==> config.mk <==
export PLATFORM = ihp-sg13g2
export DESIGN_NAME = arb_weight_tracker
export DESIGN_NICKNAME = d
export VERILOG_FILES = /design/src/rtl/arb_pkg.sv /design/src/rtl/arb_weight_counter.sv /design/src/rtl/arb_weight_tracker.sv
export SDC_FILE = /design/constraint.sdc
export NUM_CORES = 1
export LEC_CHECK = 0
export ABC_CLOCK_PERIOD_IN_PS = 1600
export BUFFER_PORTS_ARGS = -buffer_cell sg13g2_buf_4
export CAP_MARGIN = 20
export CORE_ASPECT_RATIO = 1.25
export CORE_MARGIN = 20
export CORE_UTILIZATION = 33
export CTS_CLUSTER_SIZE = 5
export DETAILED_ROUTE_END_ITERATION = 12
export GPL_TIMING_DRIVEN = 0
export HOLD_SLACK_MARGIN = 0.1
export MAX_ROUTING_LAYER = Metal4
export SLEW_MARGIN = 20
export SYNTH_ARGS = -nofsm -noshare
export SYNTH_HDL_FRONTEND = slang
export SYNTH_SLANG_ARGS = --single-unit
==> constraint.sdc <==
create_clock -name ACLK -period 1.6 [get_ports ACLK]
set_input_delay 0.24 -clock ACLK [delete_from_list [all_inputs] [get_ports ACLK]]
set_output_delay 0.24 -clock ACLK [all_outputs]
set_load 0.01 [all_outputs]
==> src/rtl/arb_pkg.sv <==
// Types shared by the weighted-arbitration tracker and its per-requester counters.
package arb_pkg;

    typedef enum logic {
        ST_IDLE = 1'b0,
        ST_HOLD = 1'b1
    } arb_state_e;

endpackage

==> src/rtl/arb_weight_counter.sv <==
// Per-requester transaction counter: counts completed grants up to the effective
// weight and raises a sticky "weight used" flag until the round is cleared.
module arb_weight_counter #(
    parameter int P_WEIGHT_W = 4
) (
    input  logic                  clk,
    input  logic                  srst,
    input  logic                  inc,
    input  logic                  round_clear,
    input  logic [P_WEIGHT_W-1:0] weight,
    output logic                  completed_next,
    output logic                  completed
);

    logic [P_WEIGHT_W-1:0] cnt_reg;
    logic                  completed_reg;
    logic [P_WEIGHT_W-1:0] eff_weight;
    logic [P_WEIGHT_W:0]   cnt_plus_one;
    logic                  hit;

    // One extra bit on the compare so an all-ones counter cannot wrap past the weight.
    always_comb begin
        eff_weight     = (weight == '0) ? P_WEIGHT_W'(1) : weight;
        cnt_plus_one   = {1'b0, cnt_reg} + (P_WEIGHT_W + 1)'(1);
        hit            = inc && (cnt_plus_one >= {1'b0, eff_weight});
        completed_next = completed_reg | hit;
    end

    always_ff @(posedge clk) begin
        if (srst) begin
            cnt_reg       <= '0;
            completed_reg <= 1'b0;
        end else if (round_clear) begin
            cnt_reg       <= '0;
            completed_reg <= 1'b0;
        end else begin
            completed_reg <= completed_next;
            if (hit) begin
                cnt_reg <= '0;
            end else if (inc) begin
                cnt_reg <= cnt_plus_one[P_WEIGHT_W-1:0];
            end
        end
    end

    assign completed = completed_reg;

endmodule

==> src/rtl/arb_weight_tracker.sv <==
// Holds the priority granter's choice until downstream finishes it, and tracks
// how much of each requester's weight has been spent in the current round.
module arb_weight_tracker
    import arb_pkg::*;
#(
    parameter int P_REQUESTER_NUM = 3,
    parameter int P_WEIGHT_W      = 4
) (
    input  logic                                ACLK,
    input  logic                                ARESET,
    input  logic [P_REQUESTER_NUM-1:0]          request,
    input  logic [P_REQUESTER_NUM-1:0]          prior_grant,
    input  logic [P_REQUESTER_NUM*P_WEIGHT_W-1:0] request_weight,
    input  logic                                grant_ready,
    output logic                                grant_valid,
    output logic [P_REQUESTER_NUM-1:0]          grant,
    output logic [P_REQUESTER_NUM-1:0]          request_weight_completed
);

    arb_state_e                 state_reg, state_next;
    logic [P_REQUESTER_NUM-1:0] grant_reg, grant_next;
    logic                       valid_reg, valid_next;
    logic                       complete_txn;
    logic [P_REQUESTER_NUM-1:0] inc_vec;
    logic [P_REQUESTER_NUM-1:0] next_completed;
    logic [P_REQUESTER_NUM-1:0] completed_vec;
    logic                       round_clear;

    always_ff @(posedge ACLK) begin
        if (ARESET) begin
            state_reg <= ST_IDLE;
            grant_reg <= '0;
            valid_reg <= 1'b0;
        end else begin
            state_reg <= state_next;
            grant_reg <= grant_next;
            valid_reg <= valid_next;
        end
    end

    // A held grant is released only by grant_ready; a dropped request does not abort it.
    always_comb begin
        state_next   = state_reg;
        grant_next   = grant_reg;
        valid_next   = valid_reg;
        complete_txn = 1'b0;
        case (state_reg)
            ST_IDLE: begin
                grant_next = '0;
                valid_next = 1'b0;
                if (|request) begin
                    grant_next = prior_grant;
                    valid_next = 1'b1;
                    state_next = ST_HOLD;
                end
            end
            ST_HOLD: begin
                if (grant_ready) begin
                    complete_txn = 1'b1;
                    grant_next   = '0;
                    valid_next   = 1'b0;
                    state_next   = ST_IDLE;
                end
            end
            default: begin
                grant_next = '0;
                valid_next = 1'b0;
                state_next = ST_IDLE;
            end
        endcase
    end

    assign inc_vec = complete_txn ? grant_reg : '0;

    generate
        for (genvar gi = 0; gi < P_REQUESTER_NUM; gi++) begin : g_cnt
            arb_weight_counter #(
                .P_WEIGHT_W (P_WEIGHT_W)
            ) u_cnt (
                .clk            (ACLK),
                .srst           (ARESET),
                .inc            (inc_vec[gi]),
                .round_clear    (round_clear),
                .weight         (request_weight[gi*P_WEIGHT_W +: P_WEIGHT_W]),
                .completed_next (next_completed[gi]),
                .completed      (completed_vec[gi])
            );
        end
    endgenerate

    // Round ends once every active requester has spent its weight.
    assign round_clear = ((request & ~next_completed) == '0) && (next_completed != '0);

    assign grant_valid              = valid_reg;
    assign grant                    = grant_reg;
    assign request_weight_completed = completed_vec;

    a_prior_grant_onehot: assert property (
        @(posedge ACLK) disable iff (ARESET)
        (state_reg == ST_IDLE && |request) |-> $onehot(prior_grant)
    );

endmodule

==> results of run 1 <==
power by group through the flow:
stage / Sequential [uW] / Combinational (uW) / Clock [uW]
global placement: 702 / 98.3 / 0
floorplan: 702 / 48.1 / 0
global route: 695 / 119 / 247
finish: 694 / 108 / 228
CTS: 694 / 104 / 231
detailed placement: 702 / 101 / 0
placed cells by master (no fill, tap or decap), types with 5 or more instances in the layout:
cell             instances
sg13g2_nand4_1           5
sg13g2_nand3_1          10
sg13g2_nor2_1            9
sg13g2_tiehi            20
sg13g2_o21ai_1           9
sg13g2_buf_1            25
sg13g2_xnor2_1           6
sg13g2_nor4_2           11
sg13g2_a21oi_1           7
sg13g2_nor3_1            5
sg13g2_dfrbpq_1         18
sg13g2_buf_4            35
sg13g2_nor2b_1          11
sg13g2_nand2_1          12
sg13g2_xor2_1            6
sg13g2_inv_1            13
per-layer routing:
layer	GRT usage (%)	vias up
Metal1	-	747
Metal2	12.5	561
Metal3	6.12	29
Metal4	0.123	0
Metal5	-	-
worst register-to-register path, delay by kind of cell (launching register included):
kind / cells / stage delay (ps)
buf+inv: 5 / 550
simple gates: 4 / 450
compound gates: 2 / 270
flops: 1 / 180
layout make-up:
class	instances	area, um2	share of cell area, %
tie	20	145	4.22
clock buffer	5	72.6	2.11
multi-input combinational	127	1440	41.8
inverter	13	70.8	2.06
sequential	20	983	28.6
timing repair buffer	54	640	18.6
buffer	7	88.9	2.59
metrics by stage:
stage               area [um2]  setup slack, ps  util, %
global route              3440             -129     49.3
CTS                       3300             15.3     47.3
global placement          2990            -76.0     42.9
floorplan                 2610              235        -
finish                    3440             13.0     49.3
detailed placement        3020             -298     43.4
worst max-delay path by stage:
stage                              startpoint                   endpoint  cells after the start
global route        g_cnt[1].u_cnt.cnt_reg[0]  g_cnt[0].u_cnt.cnt_reg[2]                     12
global placement            request_weight[2]  g_cnt[0].u_cnt.cnt_reg[1]                      9
finish                              state_reg  g_cnt[0].u_cnt.cnt_reg[0]                     11
floorplan           g_cnt[2].u_cnt.cnt_reg[1]  g_cnt[1].u_cnt.cnt_reg[1]                      8
CTS                 g_cnt[1].u_cnt.cnt_reg[0]  g_cnt[0].u_cnt.cnt_reg[1]                     11
detailed placement                  state_reg  g_cnt[1].u_cnt.cnt_reg[2]                     11
logic make-up (layout without fill, tap and decap cells):
family / count (synthesis) / in the layout / share of synthesized area (%)
XOR/XNOR: 12 / 12 / 7.05
other: 1 / 20 / 0.294
AO/OA/AOI/OAI: 25 / 25 / 10.4
buffers and inverters: 22 / 79 / 7.78
flip-flops: 20 / 20 / 39.6
AND/OR/NAND/NOR: 90 / 90 / 34.8
what timing repair did:
item | CTS | global route
setup endpoints to repair | 12 | 12
gates resized for setup | 16 | 14
setup buffers | 15 | 11
pin swaps | 10 | 16
==> results.txt, run 1 <==
----------------------------------------------------
[Run status]
  Outcome ... completed

[CTS]
  Level count of the clock H-tree ... 2
  Hold Buf Count CTS ... 0
  CTS Root Cell ... sg13g2_buf_4
  TritonCTS buffer count ... 5
  Worst-skew pair later-pin latency ... around 190 ps
  TritonCTS clock tree ... built
  Total number of clock tree sinks ... 20
  CTS Buffer Depth ... 2
  Clock transition at the register clock pins on the worst setup and hold paths after CTS ... 40 ps

[Routing]
  WL final ... between 5000 and 6000 um
  Drt initial violations ... 102
  Wire length on Metal3 ... just under 2000 um
  Remaining design rule violation count ... 0
  Routed length per placed instance ... a little over 20 um
  Routed via count divided by cell count ... between 5 and 6
  Antenna-violating nets left ... 0
  TritonRoute pass-1 iters ... 4
  Wl on Metal2 ... 2930 um
  Total via count after detailed routing ... 1337
  Top routing layer in use ... Metal4
  Routed length on Metal4 ... 150 um

[Setup path]
  Cell count of the worst reg-to-reg path ... 11
  Class of the most critical setup path ... register to register
  Worst reg2reg setup slack ... 10 ps
  Critical path launch point type ... register
  Maximum fanout along the worst path ... 8
  Cell with the most instances on the worst path ... sg13g2_buf_4
  Arr. time, crit path ... ~1700 ps
  Count of buffer and inverter cells on the critical path ... 5
  Endpoint of the most critical register-to-register path ... g_cnt[0].u_cnt.cnt_reg[0]
  Crit Reg-Reg Startpoint ... state_reg
  Library cell contributing the largest single delay on the critical path ... sg13g2_a221oi_1
  Kind of cell adding the most delay to the critical path ... buffers and inverters
  Worst stage delay on the critical path ... roughly 200 ps
  Required time of the worst setup path ... 1660 ps
  CP cell instances ... buf_4 > buf_4 > and3_2 > and3_1 > a221oi_1 > buf_2 > nor2b_2 > a221oi_1 > buf_4 > buf_8 > nor4_1
  Type of element capturing the critical path ... register

[Synthesis]
  Mapped cell area ... 2470 um2
  Count of synthesis-stage warnings from yosys ... 1
  Fraction of post-synthesis cell area in the top cell type by area ... between 30% and 40%
  Number of cells produced by synthesis ... 170
  Sequential area share after synthesis ... 39.6%
  Dominant cell type by area after synthesis ... sg13g2_dfrbpq_1
  Number of distinct library cells after synthesis ... 28
  Synth Area per Inst ... 14.5 um2
  Most instantiated cells after synthesis ... 20 x sg13g2_dfrbpq_1, 14 x sg13g2_nor2b_1, 13 x sg13g2_inv_1, 13 x sg13g2_nor4_1, 12 x sg13g2_nand2_1
  Flip-flop and latch count after synthesis ... 20
  Most instantiated library cell after synthesis ... sg13g2_dfrbpq_1
  Dominant synthesized flop cell ... sg13g2_dfrbpq_1
  Largest cells by area after synthesis ... sg13g2_dfrbpq_1 40%, sg13g2_nor4_1 5.7%, sg13g2_nor2b_1 5.1%

[Global route]
  Largest net degree at the start of global routing ... 9
  Via count of the first global-routing pass ... 1359
  Global-route wire length before repair ... 7910 um
  Sum of overflow across all layers after global routing ... 0
  Number of antenna violations at the first check in global routing ... 0
  Overall track demand over capacity in global routing ... about 6.2%

[Worst hold path]
  HP Class ... input pin to register
  Number of stages on the worst hold path ... 2
  Worst Hold Endpoint ... g_cnt[0].u_cnt.cnt_reg[2]
  Worst Min Path Start ... ARESET

[Power and ir drop]
  Internal power ... 860 uW
  Peak ir drop on the vdd network ... slightly above 0.003 V
  Leakage ... around 0.23 uW
  Net switching power of the design ... 170 uW
  Total power after layout ... roughly 1000 uW
  Relative contribution of combinational cells to total power ... 10.5%
  Proportion of total power due to net switching ... 16.5%
  Cell Pwr Density ... 300 nW/um2
  Clock Power Share ... between 20% and 30%
  Power share of the sequential group ... approximately 67%

[Timing]
  Final critical-path required period ... 1590 ps
  Count of final hold-check violations ... 0
  Worst clock skew on the final layout ... approximately 3.5 ps
  Setup Total Neg Slack ... 0 ps
  Number of max-fanout violations in the final report ... 0
  Remaining max-slew budget at the tightest pin ... 89.7%
  Setup violators final ... 0
  Pins over their slew limit ... 0
  Hold slack ... 198 ps
  Setup repair after global routing missed its margin ... true
  Worst-margin pin slew ... 259 ps
  Highest Clock Rate ... around 630 MHz
  Portion of the clock cycle consumed by the worst path in the final layout ... 99.2%

[Final layout]
  Max FFs per register ... 12
  Number of nets in the finished design ... ~270
  Fillers ... 436
  Fraction of final layout cells with drive strength greater than 1 ... 26.0%
  Final cell count without fillers ... 246
  Syn-to-layout area delta ... 39.1%
  Antenna diode count ... 0

[Flow run]
  Number of max-cap violations ... 0

[Floorplan]
  Initial cell density of the core ... 35.5%
  Core Area ... 6970 um2
  Vertical die dimension ... roughly 140 um
  Number of primary I/O pins ... 28
  Tap cell count ... 0
  Core Rows ... 24
  Die boundary width ... 117 um
  Total die area ... 16100 um2

[Place]
  Placer Congestion ... just over 0.6
  DPL Wire Length ... 3720 um
  Placed cells ... between 200 and 250
  Count of buffers inserted at the top-level ports ... 26

----------------------------------------------------
(Power assumes the default switching activity.)
==> run 2: changes to the inputs <==
--- a/config.mk
+++ b/config.mk
@@ -5,9 +5,11 @@
 export SDC_FILE = /design/constraint.sdc
 export NUM_CORES = 1
 export LEC_CHECK = 0
-export ABC_CLOCK_PERIOD_IN_PS = 1600
+export ABC_CLOCK_PERIOD_IN_PS = 1660
 export BUFFER_PORTS_ARGS = -buffer_cell sg13g2_buf_4
 export CAP_MARGIN = 20
+export CELL_PAD_IN_SITES_DETAIL_PLACEMENT = 1
+export CELL_PAD_IN_SITES_GLOBAL_PLACEMENT = 1
 export CORE_ASPECT_RATIO = 1.25
 export CORE_MARGIN = 20
 export CORE_UTILIZATION = 33
@@ -16,7 +18,9 @@
 export GPL_TIMING_DRIVEN = 0
 export HOLD_SLACK_MARGIN = 0.1
 export MAX_ROUTING_LAYER = Metal4
+export PLACE_DENSITY_LB_ADDON = 0.1
 export SLEW_MARGIN = 20
 export SYNTH_ARGS = -nofsm -noshare
 export SYNTH_HDL_FRONTEND = slang
 export SYNTH_SLANG_ARGS = --single-unit
+export TNS_END_PERCENT = 100
==> constraint.sdc (replaced) <==
create_clock -name ACLK -period 1.66 [get_ports ACLK]
set_input_delay 0.249 -clock ACLK [delete_from_list [all_inputs] [get_ports ACLK]]
set_output_delay 0.249 -clock ACLK [all_outputs]
set_load 0.01 [all_outputs]
==> results.txt, run 2 (synthesis gave the netlist of run 1 again) <==
----------------------------------------------------
[Timing]
  Number of max-fanout violations in the final report ... 0 (unchanged)
  Count of final hold-check violations ... 0 (unchanged)
  Worst-margin pin slew ... 258 ps (-0.344 ps)
  Portion of the clock cycle consumed by the worst path in the final layout ... 97.6% (-1.6 points)
  Setup repair after global routing missed its margin ... true
  Final worst setup slack ... 40.1 ps (+27.2 ps)
  Setup violators final ... 0 (unchanged)
  Pins over their slew limit ... 0 (unchanged)
  Final critical-path required period ... 1620 ps (+32.8 ps)
  Highest Clock Rate ... 617 MHz (-2.0%)
  Worst clock skew on the final layout ... 6.18 ps (+2.68 ps)
  Remaining max-slew budget at the tightest pin ... 89.7% (about the same)

[Floorplan]
  Vertical die dimension ... 137 um (unchanged)
  Number of primary I/O pins ... 28 (unchanged)
  Tap cell count ... 0 (unchanged)
  Die boundary width ... 117 um (unchanged)
  Core Rows ... 24 (unchanged)
  Initial cell density of the core ... 35.5% (unchanged)
  Core Area ... 6970 um2 (unchanged)
  Total die area ... 16100 um2 (unchanged)

[Setup path]
  Stages on worst setup path ... 10 (-1)
  Arr. time, crit path ... 1670 ps (+20 ps)
  Maximum fanout along the worst path ... 8 (unchanged)
  Worst stage delay on the critical path ... 220 ps (+20 ps)
  Library cell contributing the largest single delay on the critical path ... sg13g2_dfrbpq_2
  Timing startpoint of the critical path ... g_cnt[1].u_cnt.cnt_reg[0]
  Class of the most critical setup path ... register to register
  Type of element capturing the critical path ... register
  Crit Reg-Reg Startpoint ... g_cnt[1].u_cnt.cnt_reg[0]
  Count of buffer and inverter cells on the critical path ... 3 (-2)
  Critical path launch point type ... register
  Worst reg2reg setup slack ... 40 ps (+30 ps)
  Endpoint of the most critical register-to-register path ... g_cnt[0].u_cnt.cnt_reg[0]
  CP cell instances ... buf_16 > nand3b_1 > a221oi_1 > nand3_1 > o21ai_1 > and3_1 > a221oi_1 > buf_4 > buf_8 > nor4_1
  Cell with the most instances on the worst path ... sg13g2_a221oi_1
  End point of the critical path ... g_cnt[0].u_cnt.cnt_reg[0]
  Kind of cell adding the most delay to the critical path ... simple AND/OR/NAND/NOR gates
  Required time of the worst setup path ... 1710 ps (+50 ps)
  Cell count of the worst reg-to-reg path ... 10 (-1)

[Routing]
  Antenna-violating nets left ... 0 (unchanged)
  Total via count after detailed routing ... 1413 (+5.7%)
  Routed length per placed instance ... 24.1 um (+17%)
  Drt initial violations ... 87 (-15%)
  Remaining design rule violation count ... 0 (unchanged)
  WL final ... 5910 um (+16%)
  Routed via count divided by cell count ... 5.77 (+6.1%)
  TritonRoute pass-1 iters ... 4 (unchanged)

[Place]
  Placed cells ... 220 (unchanged)
  Count of buffers inserted at the top-level ports ... 26 (unchanged)
  Post-place setup slack ... -301 ps (-2.89 ps)
  Placer Congestion ... 0.658 (+8.9%)
  Placement-stage cell area ... 3020 um2 (unchanged)
  DPL Wire Length ... 4570 um (+23%)

[CTS]
  Level count of the clock H-tree ... 2 (unchanged)
  Clock transition at the register clock pins on the worst setup and hold paths after CTS ... 40 ps (about the same)
  Worst-skew pair later-pin latency ... 190 ps (about the same)
  CTS Buffer Depth ... 2 (unchanged)
  Hold Buf Count CTS ... 0 (unchanged)
  TritonCTS clock tree ... built
  Total number of clock tree sinks ... 20 (unchanged)
  TritonCTS buffer count ... 5 (unchanged)
  CTS Root Cell ... sg13g2_buf_4

[Power and ir drop]
  Cell Pwr Density ... 291 nW/um2 (-3.0%)
  Leakage ... 0.215 uW (-8.4%)
  Peak ir drop on the vdd network ... 0.00223 V (-28%)

[Final layout]
  Cell area after layout ... 3440 um2 (+0.16%)
  Fraction of final layout cells with drive strength greater than 1 ... 24.9% (-1.1 points)
  Max FFs per register ... 12 (unchanged)
  Commonest non-fill, non-tap cells in the layout ... 34 x sg13g2_buf_4, 25 x sg13g2_buf_1, 20 x sg13g2_tiehi, 19 x sg13g2_dfrbpq_1, 13 x sg13g2_inv_1
  Post-layout util ... 49.4% (+0.078 points)
  Most common cell after layout, fill and taps aside ... sg13g2_buf_4
  FF+latch area ... 982 um2 (-0.18%)
  Number of nets in the finished design ... 268 (-0.37%)
  Fillers ... 502 (+15%)
  Syn-to-layout area delta ... 39.3%
  Antenna diode count ... 0 (unchanged)
  Final cell count without fillers ... 245 (-0.41%)
  Total area of multi-input combinational cells ... 1440 um2 (unchanged)

[Global route]
  Global routing usage on Metal2 ... 14.4% (+1.9 points)
  Global-route wire length before repair ... 9250 um (+17%)
  Via count of the first global-routing pass ... 1499 (+10%)
  Largest net degree at the start of global routing ... 9 (unchanged)
  Metal4 usage in global routing ... 0% (-0.12 points)
  Overall track demand over capacity in global routing ... 7.30% (+1.1 points)
  Fraction of Metal3 tracks used by global routing ... 7.42% (+1.3 points)
  Number of antenna violations at the first check in global routing ... 0 (unchanged)
  Routing layer with the top usage in global route ... Metal2
  Sum of overflow across all layers after global routing ... 0 (unchanged)

[Worst hold path]
  HP Class ... input pin to register
  Number of stages on the worst hold path ... 2 (unchanged)

[Flow run]
  Number of max-cap violations ... 0 (unchanged)

[Run status]
  Outcome ... completed

----------------------------------------------------
[run 2: changes by cell type in the layout (fill, tap and decap cells not counted), sizes merged]
cell,previous run,this run
buf,66,65
[run 2: worst min-delay path by stage]
stage             start                        end  slack (ps)
5_1_grt          ARESET  g_cnt[0].u_cnt.cnt_reg[2]         210
2_1_floorplan  grant[0]                   grant[0]         310
6_report         ARESET  g_cnt[0].u_cnt.cnt_reg[1]         210
3_3_place_gp   grant[1]                   grant[1]         300
4_1_cts          ARESET  g_cnt[0].u_cnt.cnt_reg[2]         210
3_5_place_dp   grant[1]                   grant[1]         310
[run 2: final cells by class]
class / count / area share [%]
Tie cell: 20 / 4.22
Clock buffer: 5 / 2.11
Buffer: 7 / 2.58
Multi-Input combinational cell: 127 / 41.7
Timing Repair Buffer: 53 / 18.8
Inverter: 13 / 2.06
Sequential cell: 20 / 28.5
[run 2: worst reg2reg max path, delay by kind of cell (launching register included)]
kind	cells	stage delay, ps
and+or+nand+nor	4	510
AOI/OAI and AO/OA	3	470
buffers and inverters	3	280
DFF	1	220
[run 2: what timing repair did]
action | 4_1_cts | 5_1_grt
setup endpoints to repair | 12 | 12
gates resized for setup | 11 | 17
cloned | 0 | 0
pin swaps | 5 | 18
setup buffers | 15 | 8
[run 2: metal layers]
metal   part of all wire (%)  routed length, um
Metal5                     0                  0
Metal4                   1.7                 99
Metal3                    41               2430
Metal2                    57               3370
[run 2: through the flow]
| step | hold slack (ps) | setup TNS (ps) | power (uW) |
|---|---|---|---|
| 4_1_cts | 211 | 0 | 1000 |
| 3_5_place_dp | 310 | -2330 | 778 |
| 6_report | 214 | 0 | 1000 |
| 3_3_place_gp | 305 | -0.252 | 769 |
| 2_1_floorplan | 307 | 0 | 723 |
| 5_1_grt | 209 | -330 | 1040 |
[run 2: power by group]
group / internal, uW / total (uW) / switching [uW]
Clock: 111 / 222 / 111
Combinational: 55.2 / 110 / 54.4
Sequential: 664 / 669 / 5.46
==> run 3: changes to the inputs <==
--- a/config.mk
+++ b/config.mk
@@ -12,7 +12,7 @@
 export CELL_PAD_IN_SITES_GLOBAL_PLACEMENT = 1
 export CORE_ASPECT_RATIO = 1.25
 export CORE_MARGIN = 20
-export CORE_UTILIZATION = 33
+export CORE_UTILIZATION = 30
 export CTS_CLUSTER_SIZE = 5
 export DETAILED_ROUTE_END_ITERATION = 12
 export GPL_TIMING_DRIVEN = 0
==> results.txt, run 3 (synthesis gave the netlist of run 1 again) <==
----------------------------------------------------
[Final layout]
  Syn-to-layout area delta ... 36.1%
  Max FFs per register ... 12 (unchanged)
  Most common cell after layout, fill and taps aside ... sg13g2_buf_4
  Final cell count without fillers ... 233 (-4.9%)
  Fraction of final layout cells with drive strength greater than 1 ... 26.2% (+1.3 points)
  Antenna diode count ... 0 (unchanged)
  Commonest non-fill, non-tap cells in the layout ... 34 x sg13g2_buf_4, 20 x sg13g2_tiehi, 16 x sg13g2_dfrbpq_1, 14 x sg13g2_buf_1, 13 x sg13g2_inv_1
  Fillers ... 576 (+15%)
  Number of nets in the finished design ... 256 (-4.5%)

[Setup path]
  Required time of the worst setup path ... 1710 ps (about the same)
  Crit Reg-Reg Startpoint ... g_cnt[1].u_cnt.cnt_reg[0]
  Kind of cell adding the most delay to the critical path ... simple AND/OR/NAND/NOR gates
  Worst stage delay on the critical path ... 220 ps (about the same)
  Cell count of the worst reg-to-reg path ... 10 (unchanged)
  Arr. time, crit path ... 1700 ps (+30 ps)
  Class of the most critical setup path ... register to register
  Worst reg2reg setup slack ... 10 ps (-30 ps)
  Maximum fanout along the worst path ... 6 (-2)
  Timing startpoint of the critical path ... g_cnt[1].u_cnt.cnt_reg[0]
  Stages on worst setup path ... 10 (unchanged)
  End point of the critical path ... g_cnt[0].u_cnt.cnt_reg[2]
  Endpoint of the most critical register-to-register path ... g_cnt[0].u_cnt.cnt_reg[2]
  Critical path launch point type ... register
  CP cell instances ... buf_16 > nand3b_1 > a221oi_1 > nand3_1 > o21ai_1 > and3_1 > a221oi_1 > buf_4 > buf_8 > nor4_2
  Library cell contributing the largest single delay on the critical path ... sg13g2_dfrbpq_2
  Cell with the most instances on the worst path ... sg13g2_a221oi_1
  Count of buffer and inverter cells on the critical path ... 3 (unchanged)
  Type of element capturing the critical path ... register

[Power and ir drop]
  Internal power ... 829 uW (about the same)
  Clock Power Share ... 22.1% (about the same)
  Cell Pwr Density ... 296 nW/um2 (+1.8%)
  Peak ir drop on the vdd network ... 0.00213 V (-4.6%)
  Relative contribution of combinational cells to total power ... 10.7% (-0.2 points)
  Leakage ... 0.281 uW (+30%)
  Net switching power of the design ... 167 uW (-2.6%)
  Power share of the sequential group ... 67.2% (+0.4 points)
  Proportion of total power due to net switching ... 16.7% (-0.36 points)

[Routing]
  Routed length per placed instance ... 25.0 um (+3.7%)
  WL final ... 5820 um (-1.4%)
  Wire length on Metal3 ... 2430 um (about the same)
  Routed via count divided by cell count ... 5.71 (-1.0%)
  Routed length on Metal4 ... 69 um (-30%)
  Wl on Metal2 ... 3320 um (-1.5%)
  Antenna-violating nets left ... 0 (unchanged)
  TritonRoute pass-1 iters ... 4 (unchanged)
  Total via count after detailed routing ... 1330 (-5.9%)
  Drt initial violations ... 47 (-46%)
  Remaining design rule violation count ... 0 (unchanged)

[Global route]
  Largest net degree at the start of global routing ... 9 (unchanged)
  Via count of the first global-routing pass ... 1458 (-2.7%)
  Global-route wire length before repair ... 8820 um (-4.7%)
  Sum of overflow across all layers after global routing ... 0 (unchanged)
  Number of antenna violations at the first check in global routing ... 0 (unchanged)
  Overall track demand over capacity in global routing ... 6.45% (-0.85 points)

[Floorplan]
  Die boundary width ... 121 um (+3.2%)
  Total die area ... 17100 um2 (+6.8%)
  Initial cell density of the core ... 31.2% (-4.3 points)
  Core Rows ... 26 (+8.3%)
  Tap cell count ... 0 (unchanged)
  Number of primary I/O pins ... 28 (unchanged)
  Vertical die dimension ... 141 um (+3.5%)
  Core Area ... 7930 um2 (+14%)

[CTS]
  CTS Root Cell ... sg13g2_buf_4
  Level count of the clock H-tree ... 2 (unchanged)
  Hold Buf Count CTS ... 0 (unchanged)
  CTS Buffer Depth ... 2 (unchanged)
  Clock transition at the register clock pins on the worst setup and hold paths after CTS ... 40 ps (about the same)
  TritonCTS buffer count ... 5 (unchanged)
  Worst-skew pair later-pin latency ... 190 ps (about the same)
  Total number of clock tree sinks ... 20 (unchanged)
  TritonCTS clock tree ... built

[Timing]
  Number of max-fanout violations in the final report ... 0 (unchanged)
  Setup repair after global routing missed its margin ... true
  Final critical-path required period ... 1650 ps (+25.8 ps)
  Worst clock skew on the final layout ... 2.66 ps (-3.51 ps)
  Setup violators final ... 0 (unchanged)
  Count of final hold-check violations ... 0 (unchanged)
  Pins over their slew limit ... 0 (unchanged)
  Worst-margin pin slew ... 282 ps (+23.9 ps)
  Final worst setup slack ... 14.3 ps (-25.8 ps)
  Hold slack ... 212 ps (-2.30 ps)
  Highest Clock Rate ... 608 MHz (-1.6%)
  Remaining max-slew budget at the tightest pin ... 88.7% (-0.95 points)
  Portion of the clock cycle consumed by the worst path in the final layout ... 99.1% (+1.6 points)

[Place]
  DPL Wire Length ... 4560 um (-0.27%)
  Placer Congestion ... 0.646 (-1.9%)
  Post-place setup slack ... -303 ps (-2.44 ps)
  Placed cells ... 220 (unchanged)
  Count of buffers inserted at the top-level ports ... 26 (unchanged)

[Flow run]
  Number of max-cap violations ... 0 (unchanged)

[Run status]
  Outcome ... completed

[Worst hold path]
  HP Class ... input pin to register

----------------------------------------------------
==> run 3: how the worst min path moves through the flow <==
stage	depth (start not counted)	endpoint	slack, ps	startpoint
6_report	2	g_cnt[0].u_cnt.cnt_reg[2]	210	ARESET
5_1_grt	2	g_cnt[0].u_cnt.cnt_reg[1]	210	ARESET
4_1_cts	2	g_cnt[0].u_cnt.cnt_reg[1]	210	ARESET
3_5_place_dp	2	grant[1]	320	grant[1]
3_3_place_gp	2	grant[1]	310	grant[1]
2_1_floorplan	2	grant[0]	310	grant[0]
==> run 3: layout make-up <==
type	count	area, um2	share of cell area (%)
tie cells	20	145	4.31
inverters	13	70.8	2.10
flip-flops and latches	20	987	29.3
clock buffers	5	72.6	2.16
repair buffers	41	581	17.3
multi-input cells	127	1420	42.2
plain buffers	7	88.9	2.64
==> run 3: routing by layer <==
metal | global-route usage (%) | vias up | share of wire [%]
Metal1 | - | 722 | -
Metal2 | 11.8 | 597 | 57
Metal3 | 7.15 | 11 | 42
Metal4 | 0.166 | 0 | 1.2
Metal5 | - | - | 0
==> run 3: timing repair <==
| item | 4_1_cts | 5_1_grt |
|---|---|---|
| setup endpoints to repair | 11 | 12 |
| endpoints found under the hold margin | 0 | 0 |
| pin swaps | 8 | 16 |
| setup buffers | 3 | 7 |
| gates resized for setup | 11 | 18 |
==> run 3: power by group through the flow <==
stage | Clock [uW] | Sequential [uW] | Combinational [uW]
after global routing | 243 | 670 | 117
after CTS | 224 | 669 | 103
final | 220 | 670 | 107
after floorplan | 0 | 676 | 46.4
after global placement | 0 | 676 | 94.5
after detailed placement | 0 | 677 | 101
==> run 3: stage by stage <==
stage | setup TNS (ps) | instance area (um2) | utilization (%) | total power (uW)
floorplan | 0 | 2610 | - | 723
global placement | -34.9 | 2990 | 37.7 | 771
detailed placement | -2170 | 3020 | 38.1 | 777
CTS | 0 | 3190 | 40.2 | 996
global route | -352 | 3360 | 42.4 | 1030
finish | 0 | 3360 | 42.4 | 996
